File: config.mk
export PLATFORM = ihp-sg13g2
export DESIGN_NAME = truth_table_engine
export DESIGN_NICKNAME = d
export VERILOG_FILES = /design/src/rtl/tt_pkg.sv /design/src/rtl/tt_sweep_ctrl.sv /design/src/rtl/truth_table_engine.sv
export SDC_FILE = /design/constraint.sdc
export NUM_CORES = 1
export LEC_CHECK = 0
export BUFFER_PORTS_ARGS = -buffer_cell sg13g2_buf_2
export CAP_MARGIN = 0
export CORE_UTILIZATION = 62
export DETAILED_ROUTE_END_ITERATION = 8
export PLACE_DENSITY_LB_ADDON = 0.12
export SLEW_MARGIN = 10
export SYNTH_ARGS = -nofsm -noshare
export SYNTH_HDL_FRONTEND = slang
export SYNTH_SLANG_ARGS = --single-unit
File: constraint.sdc
create_clock -name clk -period 1.65 [get_ports clk]
set_input_delay 0.165 -clock clk [delete_from_list [all_inputs] [get_ports clk]]
set_output_delay 0.165 -clock clk [all_outputs]
set_load 0.02 [all_outputs]
File: src/rtl/tt_pkg.sv
// Shared types and defaults for the truth-table engine: sweep FSM states,
// default table dimensions and the config-select width helper.
package tt_pkg;

    typedef enum logic [1:0] {
        IDLE = 2'd0,
        RUN  = 2'd1,
        DONE = 2'd2
    } sweep_state_t;

    localparam int DEF_N_IN  = 4;
    localparam int DEF_N_OUT = 10;

    // A single function still needs a one-bit select port.
    function automatic int sel_width(input int n_out);
        return (n_out > 1) ? $clog2(n_out) : 1;
    endfunction

endpackage

File: src/rtl/tt_sweep_ctrl.sv
// Sweep sequencer: walks every truth-table row through a valid/ready
// handshake, then pulses sweep_done for one cycle.
module tt_sweep_ctrl
    import tt_pkg::*;
#(
    parameter int N_IN = DEF_N_IN
) (
    input  logic            clk,
    input  logic            rst_n,
    input  logic            sweep_start,
    input  logic            row_ready,
    output logic            row_valid,
    output logic [N_IN-1:0] row_idx,
    output logic [N_IN-1:0] row_nxt,
    output logic            run_nxt,
    output logic            sweep_busy,
    output logic            sweep_done
);

    // One spare counter bit so the increment past the last row never wraps.
    localparam logic [N_IN:0] LAST_ROW = (N_IN+1)'((1 << N_IN) - 1);

    sweep_state_t  state, state_nxt;
    logic [N_IN:0] cnt, cnt_nxt;

    always_ff @(posedge clk) begin
        if (!rst_n) begin
            state <= IDLE;
            cnt   <= '0;
        end else begin
            state <= state_nxt;
            cnt   <= cnt_nxt;
        end
    end

    always_comb begin
        state_nxt = state;
        cnt_nxt   = cnt;
        case (state)
            IDLE: begin
                if (sweep_start) begin
                    state_nxt = RUN;
                    cnt_nxt   = '0;
                end
            end
            RUN: begin
                if (row_ready) begin
                    cnt_nxt = cnt + (N_IN+1)'(1);
                    if (cnt == LAST_ROW) begin
                        state_nxt = DONE;
                    end
                end
            end
            DONE: begin
                state_nxt = IDLE;
                cnt_nxt   = '0;
            end
            default: begin
                state_nxt = IDLE;
                cnt_nxt   = '0;
            end
        endcase
    end

    assign row_valid  = (state == RUN);
    assign sweep_busy = (state != IDLE);
    assign sweep_done = (state == DONE);
    assign row_idx    = cnt[N_IN-1:0];
    // Lets the parent register row_out in step with the counter.
    assign row_nxt    = cnt_nxt[N_IN-1:0];
    assign run_nxt    = (state_nxt == RUN);

endmodule

File: src/rtl/truth_table_engine.sv
// Configurable bank of N_OUT boolean functions of N_IN inputs, with a live
// registered evaluation port and a handshaked full-table sweep.
module truth_table_engine
    import tt_pkg::*;
#(
    parameter  int N_IN  = DEF_N_IN,
    parameter  int N_OUT = DEF_N_OUT,
    localparam int SEL_W = sel_width(N_OUT)
) (
    input  logic             clk,
    input  logic             rst_n,
    input  logic [N_IN-1:0]  in_vec,
    output logic [N_OUT-1:0] out_vec,
    input  logic             cfg_we,
    input  logic [SEL_W-1:0] cfg_sel,
    input  logic [N_IN-1:0]  cfg_row,
    input  logic             cfg_bit,
    input  logic             sweep_start,
    output logic             row_valid,
    input  logic             row_ready,
    output logic [N_IN-1:0]  row_idx,
    output logic [N_OUT-1:0] row_out,
    output logic             sweep_busy,
    output logic             sweep_done
);

    localparam int ROWS = 1 << N_IN;

    logic [ROWS-1:0]  lut     [N_OUT];
    logic [ROWS-1:0]  lut_nxt [N_OUT];
    logic [N_OUT-1:0] rd_live;
    logic [N_OUT-1:0] rd_row;
    logic [N_IN-1:0]  row_nxt;
    logic             run_nxt;

    tt_sweep_ctrl #(
        .N_IN(N_IN)
    ) u_sweep_ctrl (
        .clk        (clk),
        .rst_n      (rst_n),
        .sweep_start(sweep_start),
        .row_ready  (row_ready),
        .row_valid  (row_valid),
        .row_idx    (row_idx),
        .row_nxt    (row_nxt),
        .run_nxt    (run_nxt),
        .sweep_busy (sweep_busy),
        .sweep_done (sweep_done)
    );

    // Out-of-range selects match no function, so they drop out naturally.
    always_comb begin
        lut_nxt = lut;
        if (cfg_we && !sweep_busy) begin
            for (int f = 0; f < N_OUT; f++) begin
                if (SEL_W'(f) == cfg_sel) begin
                    lut_nxt[f][cfg_row] = cfg_bit;
                end
            end
        end
    end

    always_ff @(posedge clk) begin
        if (!rst_n) begin
            for (int f = 0; f < N_OUT; f++) begin
                lut[f] <= '0;
            end
        end else begin
            lut <= lut_nxt;
        end
    end

    // Live evaluation sees the pre-write table; the sweep column follows the
    // post-edge table so a write made alongside sweep_start is not stale.
    always_comb begin
        rd_live = '0;
        rd_row  = '0;
        for (int f = 0; f < N_OUT; f++) begin
            rd_live[f] = lut[f][in_vec];
            rd_row[f]  = lut_nxt[f][row_nxt];
        end
    end

    always_ff @(posedge clk) begin
        if (!rst_n) begin
            out_vec <= '0;
            row_out <= '0;
        end else begin
            out_vec <= rd_live;
            row_out <= run_nxt ? rd_row : '0;
        end
    end

endmodule

File: ihp-sg13g2_excerpts/config.mk
# Excerpt of ihp-sg13g2/config.mk
# A value set with ?= is a default, which the design's own settings replace.
export DONT_USE_CELLS += \
sg13g2_lgcp_1 \
sg13g2_sighold \
sg13g2_slgcp_1 \
sg13g2_dfrbp_2
export IO_PLACER_V ?= Metal2
export IO_PLACER_H ?= Metal3
export CORE_MARGIN ?= 17.5
export PLACE_DENSITY ?= 0.65
export MIN_ROUTING_LAYER    ?= Metal2
export MAX_ROUTING_LAYER    ?= Metal5
File: ihp-sg13g2_excerpts/tech.lef
# Excerpt of ihp-sg13g2/lef/sg13g2_tech.lef
LAYER Metal1
  TYPE ROUTING ;
  DIRECTION HORIZONTAL ;
  PITCH 0.42 ;
  WIDTH 0.16 ;
END Metal1
LAYER Metal2
  TYPE ROUTING ;
  DIRECTION VERTICAL ;
  PITCH 0.48 ;
  WIDTH 0.20 ;
END Metal2
LAYER Metal3
  TYPE ROUTING ;
  DIRECTION HORIZONTAL ;
  PITCH 0.42 ;
  WIDTH 0.20 ;
END Metal3
LAYER Metal4
  TYPE ROUTING ;
  DIRECTION VERTICAL ;
  PITCH 0.48 ;
  WIDTH 0.20 ;
END Metal4
LAYER Metal5
  TYPE ROUTING ;
  DIRECTION HORIZONTAL ;
  PITCH 0.42 ;
  WIDTH 0.20 ;
END Metal5
# Excerpt of ihp-sg13g2/lef/sg13g2_stdcell.lef
SITE CoreSite
  CLASS CORE ;
  SIZE 0.48 BY 3.78 ;
END CoreSite
File: ihp-sg13g2_excerpts/setRC.tcl
# Excerpt of ihp-sg13g2/setRC.tcl
# kohm/um and pF/um, for estimates until the routed wires are extracted.
set_layer_rc -layer Metal2 -resistance 2.53519E-03 -capacitance 1.69121E-04
set_layer_rc -layer Metal3 -resistance 1.54329E-03 -capacitance 1.82832E-04
set_layer_rc -layer Metal4 -resistance 6.31424E-04 -capacitance 1.66454E-04
set_layer_rc -layer Metal5 -resistance 6.84051E-04 -capacitance 8.57431E-05
set_wire_rc -signal -resistance 2.07259E-03 -capacitance 1.73072E-04
set_wire_rc -clock -resistance 2.48603E-03 -capacitance 1.44812E-04
File: ihp-sg13g2_excerpts/cells.lib
/* Parts of the Liberty data used for synthesis and timing (excerpt, values as in the source).
   Cells: for some kinds of gate, the type with the most instances after synthesis of run 1. It also
   covers part of the worst setup path after synthesis of run 1. Some of that path's arcs have their
   delay table, in full. Where several tables fit an arc's edges, the slowest sets its delay; tables
   that set no delay on this path are left out. Further tables are examples, with their first few
   index points only. Other cells, attributes and tables are omitted. */
/* ihp-sg13g2/lib/sg13g2_stdcell_typ_1p20V_25C.lib */
library (sg13g2_stdcell_typ_1p20V_25C) {
  delay_model : table_lookup;
  capacitive_load_unit (1,pf);
  leakage_power_unit : "1pW";
  time_unit : "1ns";
  voltage_unit : "1V";
  nom_temperature : 25;
  nom_voltage : 1.2;
  operating_conditions (sg13g2_stdcell_typ_1p20V_25C) {
    process : 1;
    temperature : 25;
    voltage : 1.2;
  }
  power_lut_template (POWER_7x7ds1) {
    variable_1 : input_transition_time;
    variable_2 : total_output_net_capacitance;
  }
  lu_table_template (TIMING_DELAY_7x7ds1) {
    variable_1 : input_net_transition;
    variable_2 : total_output_net_capacitance;
  }
  power_lut_template (passive_POWER_7x1ds1) {
    variable_1 : input_transition_time;
  }
  cell (sg13g2_and2_1) {
    area : 9.072;
    cell_leakage_power : 137.61;
    pin (X) {
      direction : "output";
      function : "(A*B)";
      max_capacitance : 0.3;
      internal_power () {
        related_pin : "B";
        rise_power (POWER_7x7ds1) {
          index_1 ("0.0186, 0.0966, 0.174");
          index_2 ("0.001, 0.0234, 0.039");
          values ( \
            "0.00794628, 0.00835555, 0.00835794", \
            "0.00769558, 0.00806195, 0.00815991", \
            "0.00764991, 0.00795531, 0.00799066" \
          );
        }
      }
    }
    pin (A) {
      direction : "input";
      capacitance : 0.00254256;
    }
    pin (B) {
      direction : "input";
      capacitance : 0.00253612;
    }
  }
  cell (sg13g2_buf_4) {
    area : 14.5152;
    pin (X) {
      direction : "output";
      function : "A";
      max_capacitance : 1.2;
      timing () {
        related_pin : "A";
        timing_sense : positive_unate;
        timing_type : combinational;
        cell_fall (TIMING_DELAY_7x7ds1) {
          index_1 ("0.0186, 0.0966, 0.174, 0.3294, 0.6408, 1.263, 2.5074");
          index_2 ("0.001, 0.0936, 0.156, 0.2592, 0.432, 0.72, 1.2");
          values ( \
            "0.0624446, 0.126646, 0.162059, 0.219971, 0.3164, 0.47678, 0.744084", \
            "0.0998451, 0.165055, 0.200625, 0.258456, 0.354944, 0.515315, 0.782426", \
            "0.124525, 0.191821, 0.227359, 0.285247, 0.381483, 0.541902, 0.809068", \
            "0.159644, 0.231784, 0.267445, 0.325087, 0.421314, 0.581694, 0.848629", \
            "0.206049, 0.287523, 0.324136, 0.381138, 0.476863, 0.636349, 0.903047", \
            "0.260422, 0.356317, 0.393672, 0.451581, 0.546171, 0.704788, 0.970741", \
            "0.316414, 0.433542, 0.476436, 0.536923, 0.632485, 0.792146, 1.05667" \
          );
        }
      }
    }
    pin (A) {
      direction : "input";
      capacitance : 0.00370215;
    }
  }
  cell (sg13g2_dfrbpq_1) {
    area : 48.9888;
    cell_leakage_power : 510.516;
    pin (Q) {
      direction : "output";
      function : "IQ";
      max_capacitance : 0.3;
    }
    pin (CLK) {
      direction : "input";
      capacitance : 0.00276968;
      internal_power () {
        rise_power (passive_POWER_7x1ds1) {
          index_1 ("0.0186, 0.0966, 0.174");
          values ( \
            "0.0110468, 0.0106605, 0.0106869" \
          );
        }
      }
    }
    pin (D) {
      direction : "input";
      capacitance : 0.00141962;
    }
    pin (RESET_B) {
      direction : "input";
      capacitance : 0.00508666;
    }
    ff (IQ,IQN) {
      clear : "RESET_B'";
      clocked_on : "CLK";
      next_state : "D";
    }
  }
  cell (sg13g2_mux2_2) {
    area : 19.9584;
    pin (X) {
      direction : "output";
      function : "(!S*A0)+(S*A1)";
      max_capacitance : 0.6;
      timing () {
        related_pin : "S";
        timing_sense : negative_unate;
        timing_type : combinational;
        when : "(A0 * !A1)";
        cell_fall (TIMING_DELAY_7x7ds1) {
          index_1 ("0.0186, 0.0966, 0.174, 0.3294, 0.6408, 1.263, 2.5074");
          index_2 ("0.001, 0.0468, 0.078, 0.1296, 0.216, 0.36, 0.6");
          values ( \
            "0.15996, 0.238554, 0.27659, 0.335951, 0.43254, 0.592519, 0.858846", \
            "0.193317, 0.272163, 0.310003, 0.369416, 0.466192, 0.626262, 0.892759", \
            "0.214624, 0.293276, 0.331283, 0.390525, 0.48729, 0.647503, 0.913652", \
            "0.245266, 0.323874, 0.36169, 0.42102, 0.517797, 0.677954, 0.944068", \
            "0.28999, 0.36845, 0.406695, 0.465923, 0.56268, 0.722743, 0.98889", \
            "0.352524, 0.431608, 0.469421, 0.528779, 0.62552, 0.785975, 1.05203", \
            "0.437078, 0.517357, 0.555379, 0.61486, 0.71183, 0.872073, 1.13843" \
          );
        }
      }
    }
    pin (A0) {
      direction : "input";
      capacitance : 0.00277208;
    }
    pin (A1) {
      direction : "input";
      capacitance : 0.00287527;
    }
    pin (S) {
      direction : "input";
      capacitance : 0.00504218;
    }
  }
  cell (sg13g2_nor2_1) {
    area : 7.2576;
    cell_leakage_power : 82.9235;
    pin (Y) {
      direction : "output";
      function : "!(A+B)";
      max_capacitance : 0.3;
    }
    pin (A) {
      direction : "input";
      capacitance : 0.00304068;
    }
    pin (B) {
      direction : "input";
      capacitance : 0.00291906;
    }
  }
}
* Use of the excerpt's cells after synthesis of run 1
** Instances and area
- dfrbpq_1 :: number 187, total area 9160.9 um^2
- and2_1 :: number 169, total area 1533.2 um^2
- nor2_1 :: number 156, total area 1132.2 um^2
- buf_4 :: number 21, total area 304.8 um^2
- mux2_2 :: number 6, total area 119.8 um^2
- other types (29) :: number 566, total area 8632.0 um^2
- all cells :: number 1105, total area 20882.9 um^2

* Slew, load and delay along the worst setup path after synthesis of run 1
Ideal clock, no wire load.
** Launch
- Path type :: register to register
- Launch clock arrival :: 0.0000 ns
** Arcs
- dfrbpq_1 :: pins CLK->Q, edges rise->fall, input slew 0.0000 ns, output load 0.0168 pF, arc delay 0.1839 ns, arrival at the output 0.1839 ns
- buf_16 :: pins A->X, edges fall->fall, input slew 0.0597 ns, output load 0.0311 pF, arc delay 0.0880 ns, arrival at the output 0.2719 ns
- nor2_2 :: pins B->Y, edges fall->rise, input slew 0.0232 ns, output load 0.0205 pF, arc delay 0.0924 ns, arrival at the output 0.3644 ns
- buf_8 :: pins A->X, edges rise->rise, input slew 0.1017 ns, output load 0.0311 pF, arc delay 0.1073 ns, arrival at the output 0.4716 ns
- nand4_1 :: pins B->Y, edges rise->fall, input slew 0.0325 ns, output load 0.0036 pF, arc delay 0.0962 ns, arrival at the output 0.5678 ns
- buf_4 :: pins A->X, edges fall->fall, input slew 0.0852 ns, output load 0.0215 pF, arc delay 0.1088 ns, arrival at the output 0.6766 ns
- nor2_1 :: pins A->Y, edges fall->rise, input slew 0.0333 ns, output load 0.0051 pF, arc delay 0.0706 ns, arrival at the output 0.7472 ns
- mux2_2 :: pins S->X, edges rise->fall, input slew 0.0731 ns, output load 0.0053 pF, arc delay 0.1906 ns, arrival at the output 0.9378 ns
- mux4_1 :: pins A3->X, edges fall->fall, input slew 0.0405 ns, output load 0.0028 pF, arc delay 0.1869 ns, arrival at the output 1.1247 ns
- nor2_1 :: pins B->Y, edges fall->rise, input slew 0.0381 ns, output load 0.0025 pF, arc delay 0.0504 ns, arrival at the output 1.1751 ns
- or4_1 :: pins B->X, edges rise->rise, input slew 0.0436 ns, output load 0.0033 pF, arc delay 0.0870 ns, arrival at the output 1.2622 ns
- o21ai_1 :: pins B1->Y, edges rise->fall, input slew 0.0304 ns, output load 0.0014 pF, arc delay 0.0355 ns, arrival at the output 1.2977 ns
** At the end point
- Arrival time :: 1.2977 ns
- Required time :: 1.5263 ns
- Setup slack :: 0.2286 ns

==> results.md, run 1 <==
| Step | Result | Value |
|:---|:---|:---|
| status | Outcome | finished, violations left |
| status | Failing checks | fanout limit |
| route | Number of search-and-repair iterations in the first detailed-routing pass | 5 |
| route | Via Count | 9570 |
| setup path | Data required time at the worst endpoint | 1.88 ns |
| floorplanning | Starting density of the core | 62.9% |
| timing | Post-route setup TNS | 0 ns |
| timing | Transition time of the tightest slew-check pin | 0.285 ns |
| clock network | H-tree depth reported by CTS | 5 |
| layout | Area growth, synth to finish | 22.4% |
| route | Detail-routed via count per cell | 6.28 |
| place | Count of input and output buffers | 44 |
| timing | Max Freq | 0.615 GHz |
| route | Count of nets left with antenna violations after detail routing | 0 |
| place | Number of placed cells counting well taps | 1422 |
| setup path | CP cell instances | nor2_2, buf_8, buf_2, nand4_1, buf_4, buf_2, nor2_1, mux2_1, a22oi_1, and4_1, o21ai_1 |
| clock network | TritonCTS buffer count | 49 |
| clock network | Maximum buffer depth of the clock tree | 3 |
| yosys | Cells after Synth | 1105 |
| global routing | GRT Residual Overflow | 0 |
| yosys | Post-synth design cell area | 20900 µm² |
| floorplanning | Number of well taps | 0 |
| power | Worst-case vdd ir drop | 0.0123 V |
| timing | Final period util | 98.5% |
| layout | Diodes inserted | 0 |
| clock network | Worst-skew pair later-pin latency | 0.38 ns |
| clock network | Clock Sink Count | 187 |
| global routing | Wire length of the first global-routing pass | 69300 µm |
| global routing | Via count of the first global-routing pass | 9529 |
| timing | Slew headroom | 88.6% |
| route | Average wire length per cell after detail routing | 30.4 µm |
| min path | Worst Hold Class | in2reg |
| floorplanning | I/O pin count | 45 |
| layout | Multi-input gate area | 10500 µm² |
| floorplanning | Horizontal extent of the die | 219 µm |
| timing | Clock Skew | 0.00620 ns |
| global routing | Overall fraction of global-route tracks in use | 12.7% |
| clock network | Clock tree from TritonCTS | done |
| layout | Share of layout cells above drive strength 1 | 14.7% |
| yosys | Count of different cell masters after synthesis | 34 |
| floorplanning | Die Area | 47800 µm² |
| layout | Sequential cell area in the final layout | 9170 µm² |
| place | Gp weighted congestion | 0.486 |
| setup path | Critical path data arrival time | 1.85 ns |
| yosys | Register bit total from synthesis | 187 |
| setup path | Reg-to-reg setup timing slack | 0.03 ns |
| setup path | Highest net fanout along the worst path | 7 |
| power | Tot Pwr | 0.0114 W |
| floorplanning | Chip Height | 219 µm |
| timing | Final Hold Vio Count | 0 |
| setup path | Critical Path End Type | register |
| setup path | Kind of start point of the critical path | register |
| floorplanning | Number of standard-cell rows in the floorplan | 48 |
| place | Total half-perimeter wirelength after legalization and detailed placement | 34600 µm |
| setup path | Kind of critical path | reg2reg |
| power | Leakage | 644 nW |
| route | Remaining DRCs | 0 |
| global routing | Maximum number of pins on one net before global-route repair | 17 |
| clock network | Worst-path clk slew | 0.03 ns |
| timing | Setup-violating endpoint count in the final report | 0 |
| setup path | Maximum cell stage delay along the critical path | 0.19 ns |
| clock network | Cell at the root of the clock tree | buf_8 |
| timing | Hold slack | 0.115 ns |
| floorplanning | Core area | 33200 µm² |
| timing | Number of max-fanout violations in the final report | 1 |
| yosys | Mean post-synth cell area | 18.9 µm² |
| layout | Final #Nets | 1540 |
| layout | Filler-free cell count of the finished design | 1525 |
| route | DR iter-0 viols | 723 |
| job | Max_cap viols | 0 |
| power | Power density of the placed cells | 445 nW/µm² |
| yosys | Sequential element share of the synthesized area | 43.9% |
| timing | Final critical-path required period | 1.62 ns |
| yosys | Ys Warns | 1 |
| global routing | Initial antenna violation count | 0 |
| setup path | Most used cell, CP | buf_2 |
| timing | RSZ-0062 raised after global routing | true |
| layout | Number of fill cells | 1382 |
| setup path | CP max-delay cell | mux2_1 |
| timing | Pins over their slew limit | 0 |
| route | Total length of routed wires | 46300 µm |
## synth_stat cells, drive strengths merged
library cell,instances,area [µm²]
dfrbpq,187,9160
and2,169,1530
nor2,160,1180
mux2,148,2700
buf,121,1240
o21ai,79,717
mux4,70,2670
nand2,31,247
nand4,29,316
a22oi,23,250
nand3,14,127
nor2b,14,127
a21oi,13,123
nand2b,12,109
nor3,8,94.3
inv,7,38.1
a21o,6,76.2
and4,4,58.1
or4,3,43.5
xnor2,2,29.0
a221oi,1,14.5
and3,1,12.7
nand3b,1,12.7
or3,1,12.7
tiehi,1,7.26
## layer usage
layer	wire, µm	global-route usage (%)	vias up
Metal5	47	0	-
Metal4	3020	0.968	7
Metal3	19700	19.3	426
Metal2	23600	31.8	4406
Metal1	-	-	4731
## registers in the layout (all words and copies together), names as in the netlist
signal              cells
out_vec                10
lut                   160
row_out                10
u_sweep_ctrl.state      2
u_sweep_ctrl.cnt        5
## layout by cell type (no fill, tap or decap), types with 3 or more instances in the layout
cell type | Yosys | layout
nor2_1 | 156 | 143
mux2_1 | 142 | 142
and2_1 | 169 | 169
and4_1 | 4 | 4
buf_2 | 38 | 80
nor2_2 | 4 | 17
dfrbpq_2 | 0 | 3
mux4_1 | 70 | 70
nand4_1 | 29 | 29
o21ai_1 | 79 | 79
mux2_2 | 6 | 6
nor3_2 | 3 | 4
nand2_1 | 25 | 25
nand2_2 | 6 | 6
buf_4 | 21 | 30
a22oi_1 | 23 | 23
buf_8 | 6 | 49
tiehi | 1 | 187
a21oi_1 | 12 | 9
nor2b_1 | 14 | 14
buf_16 | 1 | 19
buf_1 | 55 | 171
dfrbpq_1 | 187 | 184
a21o_1 | 6 | 4
nor3_1 | 5 | 4
nand3_1 | 14 | 14
inv_1 | 7 | 10
or4_1 | 3 | 3
a21oi_2 | 1 | 4
nand2b_1 | 12 | 11
## where the power goes
part,switching (W),internal (W),total [W]
combinational,0.000445,0.000431,0.000876
clock,0.00145,0.00289,0.00434
sequential,0.00000518,0.00615,0.00616
## worst max-delay path: cells and delay by family (launching register included)
family / cells / cell delay [ns]
flip-flops: 1 / 0.18
AO/OA/AOI/OAI: 2 / 0.25
AND/OR/NAND/NOR: 4 / 0.43
buffers and inverters: 4 / 0.41
multiplexers: 1 / 0.19
## per-stage QoR
step	worst slack, ns	util (%)	instance area (µm²)
2_1_floorplan	0.229	-	22200
3_3_place_gp	-0.0526	70.5	23400
3_5_place_dp	-0.102	70.5	23400
4_1_cts	0.00550	75.4	25000
5_1_grt	-0.0642	77.0	25600
6_report	0.0251	77.0	25600
## cells by family (layout without fill, tap and decap cells)
family                 Yosys count  count (layout)  share of synthesized area [%]
AO/OA/AOI/OAI                  122             122                           5.65
XOR/XNOR                         2               2                          0.139
buffers and inverters          128             362                           6.10
flip-flops                     187             187                           43.9
multiplexers                   218             218                           25.7
other                            1             187                         0.0348
AND/OR/NAND/NOR                447             447                           18.5
## cell type report
class	instances	area share, %
Clock buffer	49	5.89
Clock inverter	5	0.107
Inverter	7	0.163
Multi-Input combinational cell	789	41.2
Sequential cell	187	35.9
Tie cell	187	5.31
Timing Repair Buffer	301	11.5
## worst paths after layout
check,from,to,cells past startpoint
worst max-delay path,u_sweep_ctrl.state[0]$_SDFF_PN0_,row_out[4]$_SDFF_PN0_,11
worst min-delay path,sweep_start,u_sweep_ctrl.cnt[3]$_SDFF_PN0_,4
worst max register to register,u_sweep_ctrl.state[0]$_SDFF_PN0_,row_out[4]$_SDFF_PN0_,11
worst min register to register,u_sweep_ctrl.cnt[4]$_SDFFE_PN0P_,u_sweep_ctrl.cnt[4]$_SDFFE_PN0P_,2
## repair_timing
action                                 in CTS  in global routing
setup endpoints to repair                   9                 10
hold buffers                                1                  0
endpoints found under the hold margin       3                  0
resized for setup                           5                 42
pin swaps                                   3                 20
setup buffers                               5                 43
Power figures use the tool's default switching activity.
==> inputs of run 2 (changes only) <==
- PLACE_DENSITY: default -> 0.82
- PLACE_DENSITY_LB_ADDON: 0.12 -> default
- SETUP_SLACK_MARGIN: default -> 0.5
==> run 2 against run 1 <==
Design area is 6.1% higher. Largest power group unchanged. Core utilization is 4.7 points higher. The flow finishes with violations (fanout limit, setup timing). Final cell count is 4.5% higher. Flip-flop and latch count stayed put. Via count is 11% higher. Maximum frequency is 5.3% lower.
==> results.md, run 2 (synthesis gave the netlist of run 1 again) <==
| Step | Result | Value |
|:---|:---|:---|
| status | Outcome | finished, violations left |
| status | Failing checks | fanout limit, setup timing |
| timing | Pins over their slew limit | 0 |
| clock network | H-tree depth reported by CTS | 5 |
| setup path | Data required time at the worst endpoint | 1.90 ns |
| floorplanning | Number of standard-cell rows in the floorplan | 48 |
| power | Leakage | 628 nW |
| layout | Number of flip-flops under the largest register name | 160 |
| setup path | Family of cells with the greatest summed delay on the critical path | buffers and inverters |
| floorplanning | Core area | 33200 µm² |
| clock network | Worst-skew pair later-pin latency | 0.38 ns |
| timing | Setup-violating endpoint count in the final report | 6 |
| clock network | Worst-path clk slew | 0.03 ns |
| min path | Worst Hold Class | in2reg |
| clock network | Maximum buffer depth of the clock tree | 3 |
| floorplanning | Chip Height | 219 µm |
| job | Max_cap viols | 0 |
| setup path | Worst Setup SP | u_sweep_ctrl.state[0]$_SDFF_PN0_ |
| route | Detail-routed via count per cell | 6.66 |
| power | Worst-case vdd ir drop | 0.00528 V |
| timing | Hold slack | 0.0573 ns |
| place | Gp weighted congestion | 0.518 |
| timing | Clock Skew | 0.0189 ns |
| min path | Hold path startpoint | sweep_start |
| floorplanning | Number of well taps | 0 |
| timing | Final critical-path required period | 1.72 ns |
| global routing | Maximum number of pins on one net before global-route repair | 17 |
| setup path | Most used cell, CP | buf_8 |
| timing | Final Hold Vio Count | 0 |
| setup path | CP max-delay cell | mux4_1 |
| global routing | Initial antenna violation count | 0 |
| route | Total length of routed wires | 52600 µm |
| timing | Slew headroom | 86.1% |
| layout | Area growth, synth to finish | 29.8% |
| clock network | TritonCTS buffer count | 49 |
| route | Via Count | 10600 |
| floorplanning | Die Area | 47800 µm² |
| layout | Layout Utilization | 81.7% |
| setup path | Critical Path End Type | register |
| layout | Largest registers | lut x160, out_vec x10, row_out x10 |
| place | Post-detailed-placement cell area | 23500 µm² |
| power | Power density of the placed cells | 421 nW/µm² |
| place | Number of placed cells counting well taps | 1429 |
| clock network | Cell at the root of the clock tree | buf_8 |
| layout | Post-layout instance area | 27100 µm² |
| floorplanning | Starting density of the core | 62.9% |
| setup path | Buffers and inverters on the worst path | 5 |
| timing | Max Freq | 0.583 GHz |
| route | Remaining DRCs | 0 |
| layout | Share of layout cells above drive strength 1 | 23.5% |
| route | Count of nets left with antenna violations after detail routing | 0 |
| global routing | GRT Residual Overflow | 0 |
| place | Total half-perimeter wirelength after legalization and detailed placement | 34500 µm |
| floorplanning | I/O pin count | 45 |
| setup path | Kind of start point of the critical path | register |
| setup path | Maximum cell stage delay along the critical path | 0.21 ns |
| route | Number of search-and-repair iterations in the first detailed-routing pass | 5 |
| layout | Diodes inserted | 0 |
| route | Average wire length per cell after detail routing | 33.0 µm |
| setup path | Kind of critical path | reg2reg |
| global routing | Via count of the first global-routing pass | 10100 |
| clock network | Clock tree from TritonCTS | done |
| setup path | Critical path data arrival time | 1.97 ns |
| timing | Transition time of the tightest slew-check pin | 0.348 ns |
| timing | RSZ-0062 raised after global routing | true |
| setup path | CP cell instances | nor2_2, buf_8, buf_16, buf_8, nand4_1, buf_8, buf_8, nor2_2, mux2_2, mux4_1, nor2_1, or4_1, o21ai_1 |
| timing | Setup slack after layout | -0.0655 ns |
| layout | Register bank with the most flops | lut |
| layout | Most frequent standard cell in the layout excluding fill and tap cells | buf_1 |
| layout | Filler-free cell count of the finished design | 1594 |
| route | DR iter-0 viols | 1265 |
| timing | Number of max-fanout violations in the final report | 1 |
| layout | Final #Nets | 1609 |
| global routing | Overall fraction of global-route tracks in use | 13.7% |
| floorplanning | Horizontal extent of the die | 219 µm |
| timing | Final period util | 104% |
| layout | Leading cell types in the layout, fill and taps excluded | buf_1, tiehi, dfrbpq_1 |
| setup path | Highest net fanout along the worst path | 6 |
| clock network | Clock Sink Count | 187 |
| place | Count of input and output buffers | 44 |
| global routing | Wire length of the first global-routing pass | 74100 µm |
| setup path | Reg-to-Reg Start | u_sweep_ctrl.state[0]$_SDFF_PN0_ |
run 2: metal layers:
layer	vias up	track usage, %	routed length (µm)
Metal1	4875	-	-
Metal2	4862	34.5	25200
Metal3	854	19.2	20300
Metal4	25	2.97	6960
Metal5	-	0	121
run 2: worst paths after layout:
kind | slack (ns) | end | depth (start not counted)
setup / recovery | -0.07 | row_out[2]$_SDFF_PN0_ | 13
hold / removal | 0.06 | u_sweep_ctrl.cnt[3]$_SDFF_PN0_ | 4
setup reg to reg | -0.07 | row_out[2]$_SDFF_PN0_ | 13
hold reg to reg | 0.30 | u_sweep_ctrl.cnt[4]$_SDFFE_PN0P_ | 2
run 2: power breakdown:
group | switching, W | total [W] | internal, W
Combinational | 0.000473 | 0.000924 | 0.000450
Clock | 0.00145 | 0.00434 | 0.00289
Sequential | 0.00000560 | 0.00616 | 0.00615
Total | 0.00193 | 0.0114 | 0.00949
run 2: area by class of cell:
cell class / count / area (µm²)
clock buffer: 49 / 1500
clock inverter: 5 / 27.2
fill: 1046 / 6080
inverter: 7 / 50.8
multi-input combinational: 789 / 10900
sequential: 187 / 9170
tie: 187 / 1360
timing repair buffer: 370 / 4110
run 2: worst register-to-register path, delay by kind of cell, from the launching register on:
kind	cells	stage delay, ns
AO/OA/AOI/OAI	1	0.06
buffers and inverters	5	0.48
multiplexers	2	0.41
AND/OR/NAND/NOR	5	0.46
flip-flops	1	0.19
run 2: per-stage QoR:
stage	total power, W	TNS, ns	setup slack (ns)
after floorplan	0.00679	0	0.267
after global placement	0.00698	-0.0435	-0.0228
after detailed placement	0.00699	-0.129	-0.0701
after CTS	0.0113	0	0.0474
after global routing	0.0117	-0.908	-0.156
final	0.0114	-0.152	-0.0655
run 2: repair_timing:
action / CTS / global route
setup buffers: 68 / 42
hold endpoints to repair: 1 / 0
endpoints found under the setup margin: 169 / 176
pin swaps: 42 / 47
hold buffers: 1 / 0
gates resized for setup: 114 / 83
